--- config.mk ---
export PLATFORM = asap7
export DESIGN_NAME = decode_issue_stage_flat
export DESIGN_NICKNAME = d
export VERILOG_FILES = /design/src/rtl/decode_pkg.sv /design/src/rtl/decode_issue_stage_if.sv /design/src/rtl/decode_scoreboard.sv /design/src/rtl/decode_issue_stage.sv /design/src/flat_wrapper.sv
export SDC_FILE = /design/constraint.sdc
export NUM_CORES = 1
export LEC_CHECK = 0
export ABC_AREA = 1
export BUFFER_PORTS_ARGS = -buffer_cell BUFx2_ASAP7_75t_R
export CORE_MARGIN = 1.2
export CORE_UTILIZATION = 30
export CORNER = WC
export CTS_BUF_LIST = BUFx16f_ASAP7_75t_R
export CTS_CLUSTER_SIZE = 40
export DETAILED_ROUTE_END_ITERATION = 12
export HOLD_SLACK_MARGIN = 6.0
export PLACE_DENSITY_LB_ADDON = 0.15
export SLEW_MARGIN = 10
export SYNTH_ARGS = -nofsm -noshare
export SYNTH_HDL_FRONTEND = slang
export SYNTH_HIERARCHICAL = 1
export SYNTH_MINIMUM_KEEP_SIZE = 0
export SYNTH_SLANG_ARGS = --single-unit
--- constraint.sdc ---
# times in ps, capacitances in fF
create_clock -name clk -period 622 [get_ports clk]
set_input_delay 0 -clock clk [delete_from_list [all_inputs] [get_ports clk]]
set_output_delay 0 -clock clk [all_outputs]
set_load 1 [all_outputs]
--- src/rtl/decode_pkg.sv ---
// Shared opcodes and instruction field-offset helpers for the decode/issue stage.
package decode_pkg;

   localparam int unsigned OP_ALU = 1;
   localparam int unsigned OP_LW  = 2;
   localparam int unsigned OP_SW  = 3;
   localparam int unsigned OP_BR  = 4;

   // MSB index of register field idx (0 = F0), counting down from just below the opcode.
   function automatic int unsigned field_msb(input int unsigned instr_w,
                                             input int unsigned op_w,
                                             input int unsigned reg_w,
                                             input int unsigned idx);
      return instr_w - op_w - 1 - idx * reg_w;
   endfunction

endpackage

--- src/rtl/decode_issue_stage_if.sv ---
// Fetch-side, issue-side and writeback signals of the decode/issue stage.
interface decode_issue_stage_if #(
   parameter int unsigned INSTR_W = 32,
   parameter int unsigned OP_W    = 4,
   parameter int unsigned REG_W   = 4
);
   logic               in_valid;
   logic               in_ready;
   logic [INSTR_W-1:0] in_instr;
   logic               flush;
   logic               out_valid;
   logic               out_ready;
   logic [OP_W-1:0]    out_op;
   logic [REG_W-1:0]   out_rs1;
   logic [REG_W-1:0]   out_rs2;
   logic [REG_W-1:0]   out_rd;
   logic [INSTR_W-1:0] out_instr;
   logic               out_hazard;
   logic               wb_valid;
   logic [REG_W-1:0]   wb_reg;

   // Environment side: feeds instructions, accepts issues, reports writebacks.
   modport master (
      output in_valid, in_instr, flush, out_ready, wb_valid, wb_reg,
      input  in_ready, out_valid, out_op, out_rs1, out_rs2, out_rd, out_instr, out_hazard
   );

   // Stage side.
   modport slave (
      input  in_valid, in_instr, flush, out_ready, wb_valid, wb_reg,
      output in_ready, out_valid, out_op, out_rs1, out_rs2, out_rd, out_instr, out_hazard
   );
endinterface

--- src/rtl/decode_scoreboard.sv ---
// Per-register outstanding-write scoreboard; register 0 is never busy.
module decode_scoreboard #(
   parameter int unsigned REG_W = 4
) (
   input  logic             clk,
   input  logic             rst,
   input  logic             set_en,
   input  logic [REG_W-1:0] set_reg,
   input  logic             clr_en,
   input  logic [REG_W-1:0] clr_reg,
   input  logic [REG_W-1:0] rd_a,
   input  logic [REG_W-1:0] rd_b,
   output logic             busy_hit
);
   localparam int unsigned NUM_REGS = 2 ** REG_W;

   logic [NUM_REGS-1:0] busy_q, busy_d;

   // Next busy vector: clear first so a same-register set overrides it.
   always_comb begin
      busy_d = busy_q;
      if (clr_en) busy_d[clr_reg] = 1'b0;
      if (set_en) busy_d[set_reg] = 1'b1;
      busy_d[0] = 1'b0;
   end

   // Busy vector storage.
   always_ff @(posedge clk or posedge rst) begin
      if (rst) busy_q <= '0;
      else     busy_q <= busy_d;
   end

   assign busy_hit = busy_q[rd_a] | busy_q[rd_b];
endmodule

--- src/rtl/decode_issue_stage.sv ---
// Decode/issue stage: decodes register fields into a one-entry valid/ready slot and
// holds issue while a source register has an outstanding write.
// Optional macro DECODE_STALL_COUNT_EN adds a saturating stall_cycles counter.
module decode_issue_stage
   import decode_pkg::*;
#(
   parameter int unsigned INSTR_W = 32,
   parameter int unsigned OP_W    = 4,
   parameter int unsigned REG_W   = 4
) (
   input  logic                 clk,
   input  logic                 rst,
   decode_issue_stage_if.slave  bus
`ifdef DECODE_STALL_COUNT_EN
   ,
   output logic [31:0]          stall_cycles
`endif
);
   localparam int unsigned F0 = field_msb(INSTR_W, OP_W, REG_W, 0);
   localparam int unsigned F1 = field_msb(INSTR_W, OP_W, REG_W, 1);
   localparam int unsigned F2 = field_msb(INSTR_W, OP_W, REG_W, 2);

   typedef struct packed {
      logic [OP_W-1:0]  op;
      logic [REG_W-1:0] rs1;
      logic [REG_W-1:0] rs2;
      logic [REG_W-1:0] rd;
   } dec_t;

   function automatic dec_t decode(input logic [INSTR_W-1:0] instr);
      dec_t             d;
      logic [REG_W-1:0] f0, f1, f2;
      d    = '0;
      d.op = instr[INSTR_W-1 -: OP_W];
      f0   = instr[F0 -: REG_W];
      f1   = instr[F1 -: REG_W];
      f2   = instr[F2 -: REG_W];
      case (d.op)
         OP_W'(OP_ALU):               begin d.rs1 = f0; d.rs2 = f1; d.rd = f2; end
         OP_W'(OP_LW):                begin d.rs1 = f0; d.rd = f1; end
         OP_W'(OP_SW), OP_W'(OP_BR):  begin d.rs1 = f0; d.rs2 = f1; end
         default: ;
      endcase
      return d;
   endfunction

   logic               held_valid_q;
   dec_t               dec_q;
   logic [INSTR_W-1:0] instr_q;
   dec_t               dec_in;
   logic               busy_hit, hazard, accept, issue;

   assign dec_in         = decode(bus.in_instr);
   assign hazard         = held_valid_q & busy_hit;
   assign bus.out_hazard = hazard;
   assign bus.out_valid  = held_valid_q & ~hazard;
   assign issue          = bus.out_valid & bus.out_ready;
   assign bus.in_ready   = ~held_valid_q | issue;
   assign accept         = bus.in_valid & bus.in_ready;

   assign bus.out_op    = dec_q.op;
   assign bus.out_rs1   = dec_q.rs1;
   assign bus.out_rs2   = dec_q.rs2;
   assign bus.out_rd    = dec_q.rd;
   assign bus.out_instr = instr_q;

   // Slot: flush drops both the held entry and any same-cycle accept; fields load only on accept.
   always_ff @(posedge clk or posedge rst) begin
      if (rst) begin
         held_valid_q <= 1'b0;
         dec_q        <= '0;
         instr_q      <= '0;
      end else if (bus.flush) begin
         held_valid_q <= 1'b0;
      end else if (accept) begin
         held_valid_q <= 1'b1;
         dec_q        <= dec_in;
         instr_q      <= bus.in_instr;
      end else if (issue) begin
         held_valid_q <= 1'b0;
      end
   end

   // An issue in a flush cycle still marks its destination busy.
   decode_scoreboard #(
      .REG_W (REG_W)
   ) u_scoreboard (
      .clk      (clk),
      .rst      (rst),
      .set_en   (issue & (dec_q.rd != '0)),
      .set_reg  (dec_q.rd),
      .clr_en   (bus.wb_valid),
      .clr_reg  (bus.wb_reg),
      .rd_a     (dec_q.rs1),
      .rd_b     (dec_q.rs2),
      .busy_hit (busy_hit)
   );

`ifdef DECODE_STALL_COUNT_EN
   logic [31:0] stall_q;

   // Saturating count of cycles spent blocked by the scoreboard.
   always_ff @(posedge clk or posedge rst) begin
      if (rst)                         stall_q <= '0;
      else if (hazard && stall_q != '1) stall_q <= stall_q + 32'd1;
   end

   assign stall_cycles = stall_q;
`endif
endmodule

--- src/flat_wrapper.sv ---
// flat-port wrapper written by rule: the top's interface ports become plain ports
module decode_issue_stage_flat import decode_pkg::*;
#(
   parameter int unsigned INSTR_W = 32,
   parameter int unsigned OP_W    = 4,
   parameter int unsigned REG_W   = 4
)
  (clk, rst, bus_in_valid, bus_in_instr, bus_flush, bus_out_ready, bus_wb_valid, bus_wb_reg, bus_in_ready, bus_out_valid, bus_out_op, bus_out_rs1, bus_out_rs2, bus_out_rd, bus_out_instr, bus_out_hazard);
  decode_issue_stage_if #(.INSTR_W(INSTR_W), .OP_W(OP_W), .REG_W(REG_W)) bus_i ();
  input  logic clk;
  input  logic rst;
  input wire logic [$bits(bus_i.in_valid)-1:0] bus_in_valid;
  input wire logic [$bits(bus_i.in_instr)-1:0] bus_in_instr;
  input wire logic [$bits(bus_i.flush)-1:0] bus_flush;
  input wire logic [$bits(bus_i.out_ready)-1:0] bus_out_ready;
  input wire logic [$bits(bus_i.wb_valid)-1:0] bus_wb_valid;
  input wire logic [$bits(bus_i.wb_reg)-1:0] bus_wb_reg;
  output wire logic [$bits(bus_i.in_ready)-1:0] bus_in_ready;
  output wire logic [$bits(bus_i.out_valid)-1:0] bus_out_valid;
  output wire logic [$bits(bus_i.out_op)-1:0] bus_out_op;
  output wire logic [$bits(bus_i.out_rs1)-1:0] bus_out_rs1;
  output wire logic [$bits(bus_i.out_rs2)-1:0] bus_out_rs2;
  output wire logic [$bits(bus_i.out_rd)-1:0] bus_out_rd;
  output wire logic [$bits(bus_i.out_instr)-1:0] bus_out_instr;
  output wire logic [$bits(bus_i.out_hazard)-1:0] bus_out_hazard;
  assign bus_i.in_valid = bus_in_valid;
  assign bus_i.in_instr = bus_in_instr;
  assign bus_i.flush = bus_flush;
  assign bus_i.out_ready = bus_out_ready;
  assign bus_i.wb_valid = bus_wb_valid;
  assign bus_i.wb_reg = bus_wb_reg;
  assign bus_in_ready = bus_i.in_ready;
  assign bus_out_valid = bus_i.out_valid;
  assign bus_out_op = bus_i.out_op;
  assign bus_out_rs1 = bus_i.out_rs1;
  assign bus_out_rs2 = bus_i.out_rs2;
  assign bus_out_rd = bus_i.out_rd;
  assign bus_out_instr = bus_i.out_instr;
  assign bus_out_hazard = bus_i.out_hazard;
  decode_issue_stage #(.INSTR_W(INSTR_W), .OP_W(OP_W), .REG_W(REG_W)) u_core (.clk(clk), .rst(rst), .bus(bus_i));
endmodule
## Yosys cells after proc, flatten, opt, wreduce, memory -nomap -nowiden

Cells that the tools add are included.

- Logic and storage cells: 53
- Output and inout bits: 51
- Input port bits: 42
- Register bits after elaboration: 64

- Reductions and logical operators: 7
- Mux-type cells: 16
- Bitwise gates (word level): 13
- $lt $le $gt $ge: 6
- Eq/ne operators: 4

Operator list:

| operator | number |
|---|---|
| $mux 16 | 2 |
| $lt 4x5->1 const B | 4 |
| $and 16x16->16 | 1 |
| $not 16->16 | 1 |
| $or 16x16->16 | 1 |
| $bmux 1 s4 | 2 |
| $demux 1 s4 | 2 |
| $eq 4x2->1 const B | 2 |
| $ge 4x1->1 const B | 2 |
| $mux 4 | 2 |
| $pmux 4 s2 | 1 |
| $mux 1 | 7 |
| $and 1x1->1 | 5 |
| $eq 4x1->1 const B | 1 |
| $eq 4x3->1 const B | 1 |
| $reduce_bool 4->1 | 1 |
| $reduce_or 4->1 | 1 |
| $not 1->1 | 3 |
| $reduce_bool 3->1 | 1 |
| $reduce_or 3->1 | 1 |
| $logic_and 1x1->1 | 2 |
| $or 1x1->1 | 2 |
| $reduce_and 2->1 | 1 |

## Depth between registers and ports, before layout

Gate-level depths: netlist of the first run.

- Word-level depth: 11
- Mapped depth: 16
- Depth with buffers taken out: 15

## Cells and area by module

The synthesis of the first run kept the hierarchy.

Modules (own cells, without submodules):

| module | cells each | sequential area each (um2) | area each (um2) | times used |
|---|---|---|---|---|
| decode_issue_stage | 264 | 17.059 | 36.902 | 1 |
| decode_scoreboard | 156 | 5.686 | 18.167 | 1 |

## Worst setup path after synthesis of the first run

Ideal clock, no wire load.

- Kind: register -> register
- From: register u_core.dec_q (netlist bit u_core/bus.out_rs1[0])
- To: register u_core.u_scoreboard.busy_q[1]
- Setup slack: 41.8 ps
- Period minus slack after synthesis: 580.2 ps
- Library setup time: 35.8 ps
- Data arrival time: 544.4 ps
- Required time: 586.2 ps
- Cell stages (with the launch flop): 16
- Path buffers: 1
- Cells stage by stage: DFFASRHQNx1 INVx1 BUFx12f AND2x2 NOR2x1 OAI21x1 AOI21x1 NOR2x1 NAND2x2 NOR2x1 AND2x2 OA21x2 INVx1 OR3x1 OR3x1 NAND2x1

- Word-level cells in the longest chain between the ends: 9

RTL lines:

| element | line | RTL |
|---|---|---|
| from (decl) | decode_issue_stage.sv:48 | `dec_t dec_q;` |
| from (signal assigned) | decode_issue_stage.sv:77 | `dec_q <= dec_in;` |
| $bmux 1 s4 | decode_scoreboard.sv:33 | `assign busy_hit = busy_q[rd_a] \| busy_q[rd_b];` |
| $mux 1 (implied by the code) | decode_scoreboard.sv:33 |  |
| $or 1x1->1 | decode_scoreboard.sv:33 |  |
| named net u_core.busy_hit | decode_issue_stage.sv:51 | `logic busy_hit, hazard, accept, issue;` |
| $and 1x1->1 | decode_issue_stage.sv:54 | `assign hazard = held_valid_q & busy_hit;` |
| $not 1->1 | decode_issue_stage.sv:56 | `assign bus.out_valid = held_valid_q & ~hazard;` |
| $and 1x1->1 | decode_issue_stage.sv:56 |  |
| named net bus_out_valid | flat_wrapper.sv:19 | `output wire logic [$bits(bus_i.out_valid)-1:0] bus_out_valid;` |
| $and 1x1->1 | decode_issue_stage.sv:57 | `assign issue = bus.out_valid & bus.out_ready;` |
| $and 1x1->1 | decode_issue_stage.sv:90 | `.set_en (issue & (dec_q.rd != '0)),` |
| $mux 16 | decode_scoreboard.sv:23 | `if (set_en) busy_d[set_reg] = 1'b1;` |
| named net u_core.u_scoreboard.busy_d[1] | decode_scoreboard.sv:17 | `logic [NUM_REGS-1:0] busy_q, busy_d;` |
| to (signal assigned) | decode_scoreboard.sv:30 | `else busy_q <= busy_d;` |
| to (decl) | decode_scoreboard.sv:17 |  |

The timed path passes the listed nets, and every way through them passes these cells. The select of a mux whose other input is x is not followed.
A chain may end at the register's enable or synchronous reset.

## Worst setup path in the final report of the first run

- From: register u_core.dec_q (netlist bit u_core/bus.out_rs2[0])
- To: register u_core.u_scoreboard.busy_q[1]

- Word-level cells in the longest chain between the ends: 9

RTL lines:

| element | line |
|---|---|
| $bmux 1 s4 | decode_scoreboard.sv:33 |
| $mux 1 (implied by the code) | decode_scoreboard.sv:33 |
| $or 1x1->1 | decode_scoreboard.sv:33 |
| named net u_core.busy_hit | decode_issue_stage.sv:51 |
| $and 1x1->1 | decode_issue_stage.sv:54 |
| $not 1->1 | decode_issue_stage.sv:56 |
| $and 1x1->1 | decode_issue_stage.sv:56 |
| $and 1x1->1 | decode_issue_stage.sv:57 |
| $and 1x1->1 | decode_issue_stage.sv:90 |
| $mux 16 | decode_scoreboard.sv:23 |
| named net u_core.u_scoreboard.busy_d[1] | decode_scoreboard.sv:17 |

The timed path passes the listed nets, and every way through them passes these cells. The select of a mux whose other input is x is not followed.

==> qor.csv, run 1 <==
stage;metric;value;unit
die;row count;49;
routing;drt first-iter violations;73;
worst_setup_path;CP Launch Type;flip-flop;
routing;DR vias/cell;5.81;
layout;Area Overhead vs Synth;31.8;%
global_route;first-pass GRT wire length;2030;µm
clock_tree;Clock Latency Late Sink;65;ps
sta;setup_tns;0;ps
power_and_ir_drop;VDD IR-drop max;1.67;mV
job;# Max-Cap Violations;0;
layout;Finished Layout Cells;731;
die;die extent in x;15.9;µm
placed_design;pre-CTS setup slack;21.4;ps
sta;Max Clock Freq;1710;MHz
routing;remaining antenna violation count after routing;0;
power_and_ir_drop;clock share of power;0.296;
routing;via count;4245;
synth;most common cell in the netlist;INVx1;
run_status;status;finished clean;
sta;Final setup viols;0;
worst_setup_path;Worst Path Arrival;617;ps
sta;slew margin rel.;0.379;
synth;Synth top cells by count;88 x INVx1, 60 x DFFASRHQNx1, 59 x NAND2x1, 48 x AO21x1, 36 x OAI21x1;
routing;final wirelength;1250;µm
power_and_ir_drop;combinational power share;0.369;
global_route;GRT Residual Overflow;0;
worst_setup_path;WP data required;653;ps
power_and_ir_drop;internal power;0.262;mW
die;Die Ht;15.9;µm
sta;Max Slew Vio Count;0;
power_and_ir_drop;Lkg Pwr;698;nW
sta;worst-margin pin slew;199;ps
synth;synth unique cells;26;
worst_setup_path;Critical Path End Type;flip-flop;
placed_design;Placer Congestion;0.546;
worst_setup_path;crit path max fanout;12;
worst_setup_path;Critical path buffers and inverters;3;
global_route;M4 usage;0.0299;
power_and_ir_drop;switching pwr;0.140;mW
synth;Mapped Area;55.1;µm²
clock_tree;clk buf depth;2;
clock_tree;Worst-path clk slew;14;ps
synth;ys async rst share;1.00;
worst_setup_path;CP cell instances;INVx1 -> BUFx6f -> NOR2x1 -> OAI21x1 -> AOI21x1 -> AND2x2 -> NOR2x1 -> NAND2x2 -> NOR2x1 -> AND2x2 -> OA21x2 -> INVx1 -> OR3x1 -> OR3x1 -> NAND2x1;
die;total die area;254;µm²
layout;final core occ;0.406;
sta;RSZ-0062 raised after global routing;no;
layout;fraction of layout cells with a size suffix above 1;0.330;
power_and_ir_drop;sequential share of power;0.335;
synth;warning count from the yosys run;34;
synth;share of the synthesized area in the top cell type;0.413;
die;initial core utilization;0.308;
routing;M4 WL;102;µm
sta;skew final;4.70;ps
sta;Final Hold Viols;0;
synth;Syn Area/Cell;0.131;µm²
placed_design;number of buffers inserted by port buffering;92;
global_route;vias in the first global route;4127;
synth;ys flop type;DFFASRHQNx1;
power_and_ir_drop;Pwr Total;0.402;mW
sta;final period utilization;0.942;
sta;PnR worst setup slack;35.8;ps
placed_design;placed instance count;655;
hold_path;worst min path class;in -> async;
placed_design;DP HPWL;959;µm
synth;register area share after synthesis;0.413;
worst_setup_path;Setup CP Type;reg -> reg;
synth;Cells after Synth;420;
clock_tree;clk root buf;BUFx16f;
synth;Yosys reg bits;60;
die;core area;179;µm²
global_route;M3 usage;0.120;
global_route;grt M2 use;0.140;
worst_setup_path;delay-heaviest family, CP;simple AND/OR/NAND/NOR gates;
global_route;GRT Total Usage;0.0633;
worst_setup_path;critical path's slowest cell;DFFASRHQNx1;
power_and_ir_drop;Sw Share;0.348;
global_route;largest net degree at the start of global routing;47;
synth;synth top area cells;DFFASRHQNx1 41%, NAND2x1 9.4%, AO21x1 7.6%, OAI21x1 7.6%, INVx1 7.0%;
routing;wl on M2;510;µm
clock_tree;CTS tree;done;
routing;M3 wire len;587;µm
global_route;Top Usage Layer GRT;M2;
sta;post-layout min period;586;ps
routing;DRC viols;0;
layout;Layout Nets;672;
clock_tree;CTS H-Tree Depth;3;
worst_setup_path;CP max stage delay;95;ps
clock_tree;number of buffers created by CTS;9;
routing;routed wire length per instance;1.71;µm
layout;Inserted Diodes;0;
clock_tree;Sink Count;60;
routing;1st-pass router iterations;2;
power_and_ir_drop;Power Density;5540;mW/mm²
worst_setup_path;most used cell, CP;NOR2x1;
synth;Yosys top cell by area;DFFASRHQNx1;
die;# IOs;93;
## sequential cells by signal (all words and copies together), names as in the netlist
| name | flops |
|---|---|
| u_core/bus.out_instr | 32 |
| u_core/bus.out_rd | 4 |
| u_core/bus.out_rs1 | 4 |
| u_core/bus.out_rs2 | 4 |
| u_core/held_valid_q | 1 |
| u_core/u_scoreboard/busy_q | 15 |
## metrics by stage
| step | hold slack [ps] | area (µm²) |
|---|---|---|
| after global routing | 12.3 | 72.6 |
| after CTS | 7.97 | 72.5 |
| after global placement | 35.3 | 64.8 |
| after detailed placement | 35.2 | 64.8 |
| after floorplan | 5.34 | 57.6 |
| final | 8.48 | 72.6 |
## layout by cell type, fill, tap and decap left out
master / Yosys / layout
BUFx2: 8 / 159
INVx1: 88 / 86
DFFASRHQNx1: 60 / 60
TIEHIx1: 2 / 60
NAND2x1: 59 / 59
AO21x1: 48 / 48
OAI21x1: 36 / 36
AOI21x1: 23 / 23
NOR2x1: 20 / 20
AND2x2: 10 / 10
BUFx16f: 0 / 9
INVx2: 3 / 9
NOR3x1: 8 / 8
NAND3x1: 8 / 8
NAND2x2: 7 / 7
OA21x2: 7 / 7
OR3x1: 6 / 6
AND3x1: 6 / 6
INVx3: 1 / 2
AND2x4: 2 / 2
OR5x1: 2 / 2
BUFx3: 0 / 1
BUFx6f: 7 / 1
AO21x2: 1 / 1
XOR2x2: 1 / 1
AND5x1: 1 / 1
AND4x1: 1 / 1
## per-layer routing
layer,up-vias,part of all wire
M7,-,0
M6,0,0
M5,0,0.041
M4,52,0.082
M3,185,0.47
M2,2347,0.41
M1,1661,-
## final timing paths
kind | startpoint | endpoint | slack (ps) | depth (start not counted)
worst max-delay path | u_core/bus.out_rs2[0] | u_core/u_scoreboard/busy_q[1] | 36 | 15
worst min-delay path | rst | u_core/bus.out_instr[22] | 8 | 3
worst max register to register | u_core/bus.out_rs2[0] | u_core/u_scoreboard/busy_q[1] | 36 | 15
worst min register to register | u_core/bus.out_instr[23] | u_core/bus.out_instr[23] | 84 | 1
max in group asynchronous | rst | u_core/bus.out_rs1[1] | 451 | 4
min in group clk | bus_wb_reg[3] | u_core/u_scoreboard/busy_q[1] | 9 | 4
## cell families (layout without fill, tap and decap cells)
logic type	count (synthesis)	count (layout)	synth area share
AND/OR/NAND/NOR	130	130	0.239
AO/OA/AOI/OAI	115	115	0.216
buffers and inverters	112	267	0.127
flip-flops	60	60	0.413
other	2	60	0.00159
XOR/XNOR	1	1	0.00291
## power by group through the flow
stage	sequential, mW	clock [mW]	combinational [mW]
floorplan	0.131	0	0.116
global placement	0.136	0	0.144
detailed placement	0.135	0	0.145
CTS	0.135	0.120	0.150
global route	0.137	0.124	0.158
finish	0.135	0.119	0.149
## cell type report
cell class	instances	area [µm²]
sequential	60	22.7
tie	60	2.62
multi-input combinational	246	25.2
timing repair buffer	161	11.8
tap	98	2.86
clock inverter	5	0.292
fill	939	106
clock buffer	9	2.89
inverter	92	4.14
## worst min-delay path, cell delays in order
cell and delay [ps]:
BUFx2 23, BUFx2 29, INVx2 67
## repair_timing
item / CTS / global route
endpoints found under the hold margin: 82 / 0
setup buffers: 0 / 0
setup endpoints to repair: 0 / 5
hold buffers: 62 / 0
gates resized for setup: 0 / 4
Power figures use the tool's default switching activity.
==> inputs of run 2 (changes only) <==
--- a/config.mk
+++ b/config.mk
@@ -6,13 +6,13 @@
 export NUM_CORES = 1
 export LEC_CHECK = 0
 export ABC_AREA = 1
-export BUFFER_PORTS_ARGS = -buffer_cell BUFx2_ASAP7_75t_R
 export CORE_MARGIN = 1.2
 export CORE_UTILIZATION = 30
 export CORNER = WC
 export CTS_BUF_LIST = BUFx16f_ASAP7_75t_R
 export CTS_CLUSTER_SIZE = 40
 export DETAILED_ROUTE_END_ITERATION = 12
+export DONT_BUFFER_PORTS = 1
 export HOLD_SLACK_MARGIN = 6.0
 export PLACE_DENSITY_LB_ADDON = 0.15
 export SLEW_MARGIN = 10
==> qor.csv, run 2 (synthesis results as in run 1) <==
stage;metric;value;unit
clock_tree;Sink Count;60;
layout;final core occ;0.392;
layout;Finished Layout Cells;695;
power_and_ir_drop;VDD IR-drop max;1.61;mV
layout;fraction of layout cells with a size suffix above 1;0.285;
sta;setup_tns;0;ps
routing;DR vias/cell;5.94;
routing;1st-pass router iterations;3;
sta;RSZ-0062 raised after global routing;no;
sta;final period utilization;0.957;
clock_tree;CTS tree;done;
die;Die Ht;15.9;µm
sta;Max Clock Freq;1680;MHz
sta;post-layout min period;596;ps
die;die extent in x;15.9;µm
die;core area;179;µm²
worst_setup_path;WP data required;654;ps
sta;Final Hold Viols;0;
clock_tree;Clock Latency Late Sink;65;ps
worst_setup_path;delay-heaviest family, CP;simple AND/OR/NAND/NOR gates;
routing;via count;4128;
worst_setup_path;Critical path buffers and inverters;4;
global_route;largest net degree at the start of global routing;47;
layout;commonest non-fill, non-tap cells in the layout;122 x BUFx2, 89 x INVx1, 60 x DFFASRHQNx1, 60 x TIEHIx1, 59 x NAND2x1;
die;total die area;254;µm²
layout;Inserted Diodes;0;
worst_setup_path;crit path max fanout;8;
worst_setup_path;FF-to-FF Start;u_core/bus.out_rs1[0];
global_route;GRT Total Usage;0.0669;
die;initial core utilization;0.308;
layout;footprint of the multi-input gates;25.3;µm²
hold_path;worst min path class;in -> reg;
worst_setup_path;r2r setup slk;26;ps
placed_design;placed instance count;568;
sta;Final setup viols;0;
layout;Largest register FFs;32;
worst_setup_path;critical path's slowest cell;DFFASRHQNx1;
worst_setup_path;Setup CP Type;reg -> reg;
worst_setup_path;CP cell instances;INVx2 -> BUFx2 -> AOI21x1 -> AOI21x1 -> OA21x2 -> NOR2x1 -> NOR2x1 -> NAND2x2 -> NOR2x1 -> AND2x2 -> OA21x2 -> INVx1 -> OR5x1 -> OAI21x1 -> BUFx2;
sta;skew final;4.29;ps
sta;slew margin rel.;0.375;
layout;Area Overhead vs Synth;27.0;%
routing;drt first-iter violations;91;
job;# Max-Cap Violations;0;
worst_setup_path;Critical Path End Type;flip-flop;
power_and_ir_drop;Power Density;5560;mW/mm²
run_status;status;finished clean;
hold_path;hold depth;3;
layout;Layout Nets;635;
clock_tree;number of buffers created by CTS;9;
clock_tree;CTS H-Tree Depth;3;
placed_design;number of buffers inserted by port buffering;0;
clock_tree;post-CTS setup buffers;0;
global_route;vias in the first global route;3952;
worst_setup_path;Worst R2R End;u_core/u_scoreboard/busy_q[3];
power_and_ir_drop;Lkg Pwr;662;nW
layout;register area;22.7;µm²
routing;remaining antenna violation count after routing;0;
layout;most common cell after layout, fill and taps aside;BUFx2;
placed_design;Placer Congestion;0.532;
routing;routed wire length per instance;1.92;µm
worst_setup_path;R2R depth;15;
clock_tree;clk buf depth;2;
die;row count;49;
worst_setup_path;Levels on crit path;15;
worst_setup_path;CP Launch Type;flip-flop;
routing;final wirelength;1340;µm
hold_path;Hold Startpoint;bus_wb_valid;
global_route;GRT Residual Overflow;0;
sta;worst-margin pin slew;200;ps
clock_tree;Worst-path clk slew;13;ps
worst_setup_path;Worst Path Arrival;627;ps
die;# IOs;93;
sta;Max Slew Vio Count;0;
routing;DRC viols;0;
hold_path;Hold EP;u_core/u_scoreboard/busy_q[9];
worst_setup_path;CP max stage delay;96;ps
clock_tree;clk root buf;BUFx16f;
global_route;first-pass GRT wire length;2110;µm
worst_setup_path;most used cell, CP;NOR2x1;
layout;fill cell count;895;
placed_design;DP HPWL;941;µm
==> run 2: per-layer routing <==
metal  track usage  wire [µm]  share of wire  vias up
M6               0          0              0        0
M1               -          -              -     1588
M7               0          0              0        -
M3           0.135        659           0.49      229
M5          0.0208         50          0.037        0
M4          0.0283        114          0.085       61
M2           0.142        512           0.38     2250
==> run 2: worst register-to-register path, stage delays in order, from the launching register on <==
cell and delay [ps]:
DFFASRHQNx1 96, INVx2 40, BUFx2 51, AOI21x1 20
AOI21x1 21, OA21x2 38, NOR2x1 19, NOR2x1 25
NAND2x2 20, NOR2x1 20, AND2x2 34, OA21x2 35
INVx1 23, OR5x1 73, OAI21x1 15, BUFx2 31
==> run 2: worst max path at each step <==
stage / from / endpoint / slack [ps]
2_1_floorplan: u_core/bus.out_rs1[0] / u_core/u_scoreboard/busy_q[1] / 42
3_3_place_gp: u_core/bus.out_rs1[0] / u_core/u_scoreboard/busy_q[1] / 20
3_5_place_dp: u_core/bus.out_rs1[0] / u_core/u_scoreboard/busy_q[1] / 14
4_1_cts: u_core/bus.out_rs1[0] / u_core/bus.out_instr[21] / 3
5_1_grt: u_core/bus.out_rs1[0] / u_core/u_scoreboard/busy_q[3] / 3
6_report: u_core/bus.out_rs1[0] / u_core/u_scoreboard/busy_q[3] / 26
==> run 2: cell type report <==
type	count	share of cell area
clock buffer	9	0.0413
clock inverter	6	0.00438
inverter	92	0.0590
multi-input combinational	246	0.361
sequential	60	0.325
tap	98	0.0409
tie	60	0.0375
timing repair buffer	124	0.131
==> run 2: power breakdown <==
part,internal [mW],total [mW],switching (mW)
clock network,0.0788,0.119,0.0398
registers,0.115,0.135,0.0198
logic,0.0573,0.135,0.0776
==> run 2: repair_timing <==
item | CTS | global route
resized for setup | 0 | 4
hold buffers | 112 | 0
endpoints found under the hold margin | 99 | 0
setup endpoints to repair | 0 | 37
==> run 2: metrics by stage <==
step / hold slack [ps] / power (mW) / instance area (µm²) / setup WS (ps)
after global placement: 6.72 / 0.258 / 58.5 / 19.8
after detailed placement: 7.61 / 0.258 / 58.5 / 13.8
after CTS: 6.58 / 0.392 / 69.9 / 3.23
after global routing: 8.79 / 0.405 / 70.0 / 3.17
final: 7.37 / 0.389 / 70.0 / 26.5
after floorplan: 5.34 / 0.247 / 57.6 / 41.8
==> inputs of run 3 (changes only) <==
--- a/config.mk
+++ b/config.mk
@@ -6,6 +6,7 @@
 export NUM_CORES = 1
 export LEC_CHECK = 0
 export ABC_AREA = 1
+export CORE_ASPECT_RATIO = 0.75
 export CORE_MARGIN = 1.2
 export CORE_UTILIZATION = 30
 export CORNER = WC
@@ -14,7 +15,7 @@
 export DETAILED_ROUTE_END_ITERATION = 12
 export DONT_BUFFER_PORTS = 1
 export HOLD_SLACK_MARGIN = 6.0
-export PLACE_DENSITY_LB_ADDON = 0.15
+export PLACE_DENSITY = 0.52
 export SLEW_MARGIN = 10
 export SYNTH_ARGS = -nofsm -noshare
 export SYNTH_HDL_FRONTEND = slang
==> qor.csv, run 3 (synthesis results as in run 1) <==
stage;metric;value;unit
run_status;status;finished clean;
sta;Final setup viols;0;
sta;Max Slew Vio Count;0;
worst_setup_path;R2R depth;15;
worst_setup_path;CP Launch Type;flip-flop;
layout;Inserted Diodes;0;
die;core area;176;µm²
sta;worst-margin pin slew;207;ps
clock_tree;CTS H-Tree Depth;3;
sta;Max Clock Freq;1660;MHz
clock_tree;clk buf depth;2;
worst_setup_path;Setup CP Type;reg -> reg;
placed_design;Placer Congestion;0.567;
routing;via count;4173;
die;die extent in x;18.0;µm
routing;drt first-iter violations;44;
sta;Final Hold Viols;0;
die;# IOs;93;
sta;final period utilization;0.969;
worst_setup_path;WP data required;654;ps
layout;fill cell count;885;
routing;1st-pass router iterations;4;
layout;register area;22.7;µm²
placed_design;placed instance count;552;
power_and_ir_drop;Pwr Total;0.403;mW
worst_setup_path;Critical Path End Type;flip-flop;
routing;DR vias/cell;6.09;
power_and_ir_drop;Lkg Pwr;676;nW
placed_design;DP HPWL;940;µm
global_route;vias in the first global route;4089;
layout;commonest non-fill, non-tap cells in the layout;124 x BUFx2, 84 x INVx1, 60 x DFFASRHQNx1, 60 x TIEHIx1, 59 x NAND2x1;
hold_path;worst min path class;in -> reg;
layout;Finished Layout Cells;685;
global_route;first-pass GRT wire length;2070;µm
clock_tree;Clock Latency Late Sink;65;ps
routing;final wirelength;1320;µm
power_and_ir_drop;VDD IR-drop max;2.17;mV
die;total die area;255;µm²
clock_tree;CTS tree;done;
global_route;GRT Total Usage;0.0648;
die;initial core utilization;0.312;
layout;Layout Nets;638;
layout;most common cell after layout, fill and taps aside;BUFx2;
worst_setup_path;crit path max fanout;46;
layout;Largest register FFs;32;
clock_tree;clk root buf;BUFx16f;
clock_tree;number of buffers created by CTS;9;
die;Die Ht;14.1;µm
die;row count;42;
routing;remaining antenna violation count after routing;0;
clock_tree;Sink Count;60;
routing;routed wire length per instance;1.92;µm
sta;skew final;4.97;ps
global_route;GRT Residual Overflow;0;
sta;RSZ-0062 raised after global routing;no;
layout;footprint of the multi-input gates;25.3;µm²
job;# Max-Cap Violations;0;
placed_design;number of buffers inserted by port buffering;0;
clock_tree;Worst-path clk slew;15;ps
layout;fraction of layout cells with a size suffix above 1;0.298;
global_route;largest net degree at the start of global routing;47;
sta;setup_tns;0;ps
power_and_ir_drop;Power Density;5750;mW/mm²
hold_path;hold depth;3;
sta;post-layout min period;603;ps
worst_setup_path;Worst Path Arrival;635;ps
sta;slew margin rel.;0.353;
layout;Area Overhead vs Synth;27.1;%
routing;DRC viols;0;
## run 3: timing repair
item	in CTS	in global routing
setup buffers	0	0
endpoints found under the hold margin	100	5
endpoints found under the setup margin	0	40
resized for setup	0	7
hold buffers	115	2
## run 3: power by group
part           switching [mW]  internal, mW  total, mW
Sequential             0.0204         0.115      0.136
Clock                  0.0422        0.0799      0.122
Combinational          0.0800        0.0644      0.145
Total                   0.143         0.259      0.403
## run 3: path summary, 6_finish.rpt
kind | from | endpoint | slack (ps)
max | u_core/bus.out_rs2[0] | u_core/bus.out_rs1[0] | 19
min | bus_wb_valid | u_core/u_scoreboard/busy_q[5] | 9
max reg2reg | u_core/bus.out_rs2[0] | u_core/bus.out_rs1[0] | 19
min reg2reg | u_core/bus.out_instr[24] | u_core/bus.out_instr[24] | 85
max in group asynchronous | rst | u_core/bus.out_rs1[1] | 446
min in group asynchronous | rst | u_core/u_scoreboard/busy_q[8] | 17
## run 3: cell type report
type,count,share of cell area
well taps,84,0.0350
flip-flops and latches,60,0.325
tie cells,60,0.0375
repair buffers,127,0.135
clock inverters,7,0.00625
inverters,92,0.0594
clock buffers,9,0.0413
multi-input cells,246,0.361
## run 3: routing by layer
| metal | share of wire | global-route usage | wire length, µm |
|---|---|---|---|
| M2 | 0.42 | 0.150 | 549 |
| M3 | 0.43 | 0.117 | 570 |
| M4 | 0.10 | 0.0306 | 136 |
| M5 | 0.045 | 0.0215 | 59 |
| M6 | 0 | 0 | 0 |
| M7 | 0 | 0 | 0 |
## run 3: worst max-delay path, stage by stage, from the launching register on
cell and delay, ps:
DFFASRHQNx1 92, INVx1 28, BUFx3 53, NOR2x1 29
OAI21x1 27, AOI21x1 18, AND2x2 32, NOR2x1 24
NAND2x2 21, INVx2 17, AO21x2 35, BUFx8 61
NAND3x1 23, BUFx2 40, OAI21x1 18, BUFx2 31
## run 3: metrics by stage
stage	worst slack, ps	instance area [µm²]	util	hold WS [ps]
floorplan	41.8	57.6	-	5.34
global placement	39.2	58.0	0.329	6.69
detailed placement	34.3	58.0	0.329	7.10
CTS	0.759	69.7	0.395	-2.98
global route	1.02	70.0	0.397	9.92
finish	19.2	70.0	0.397	9.18
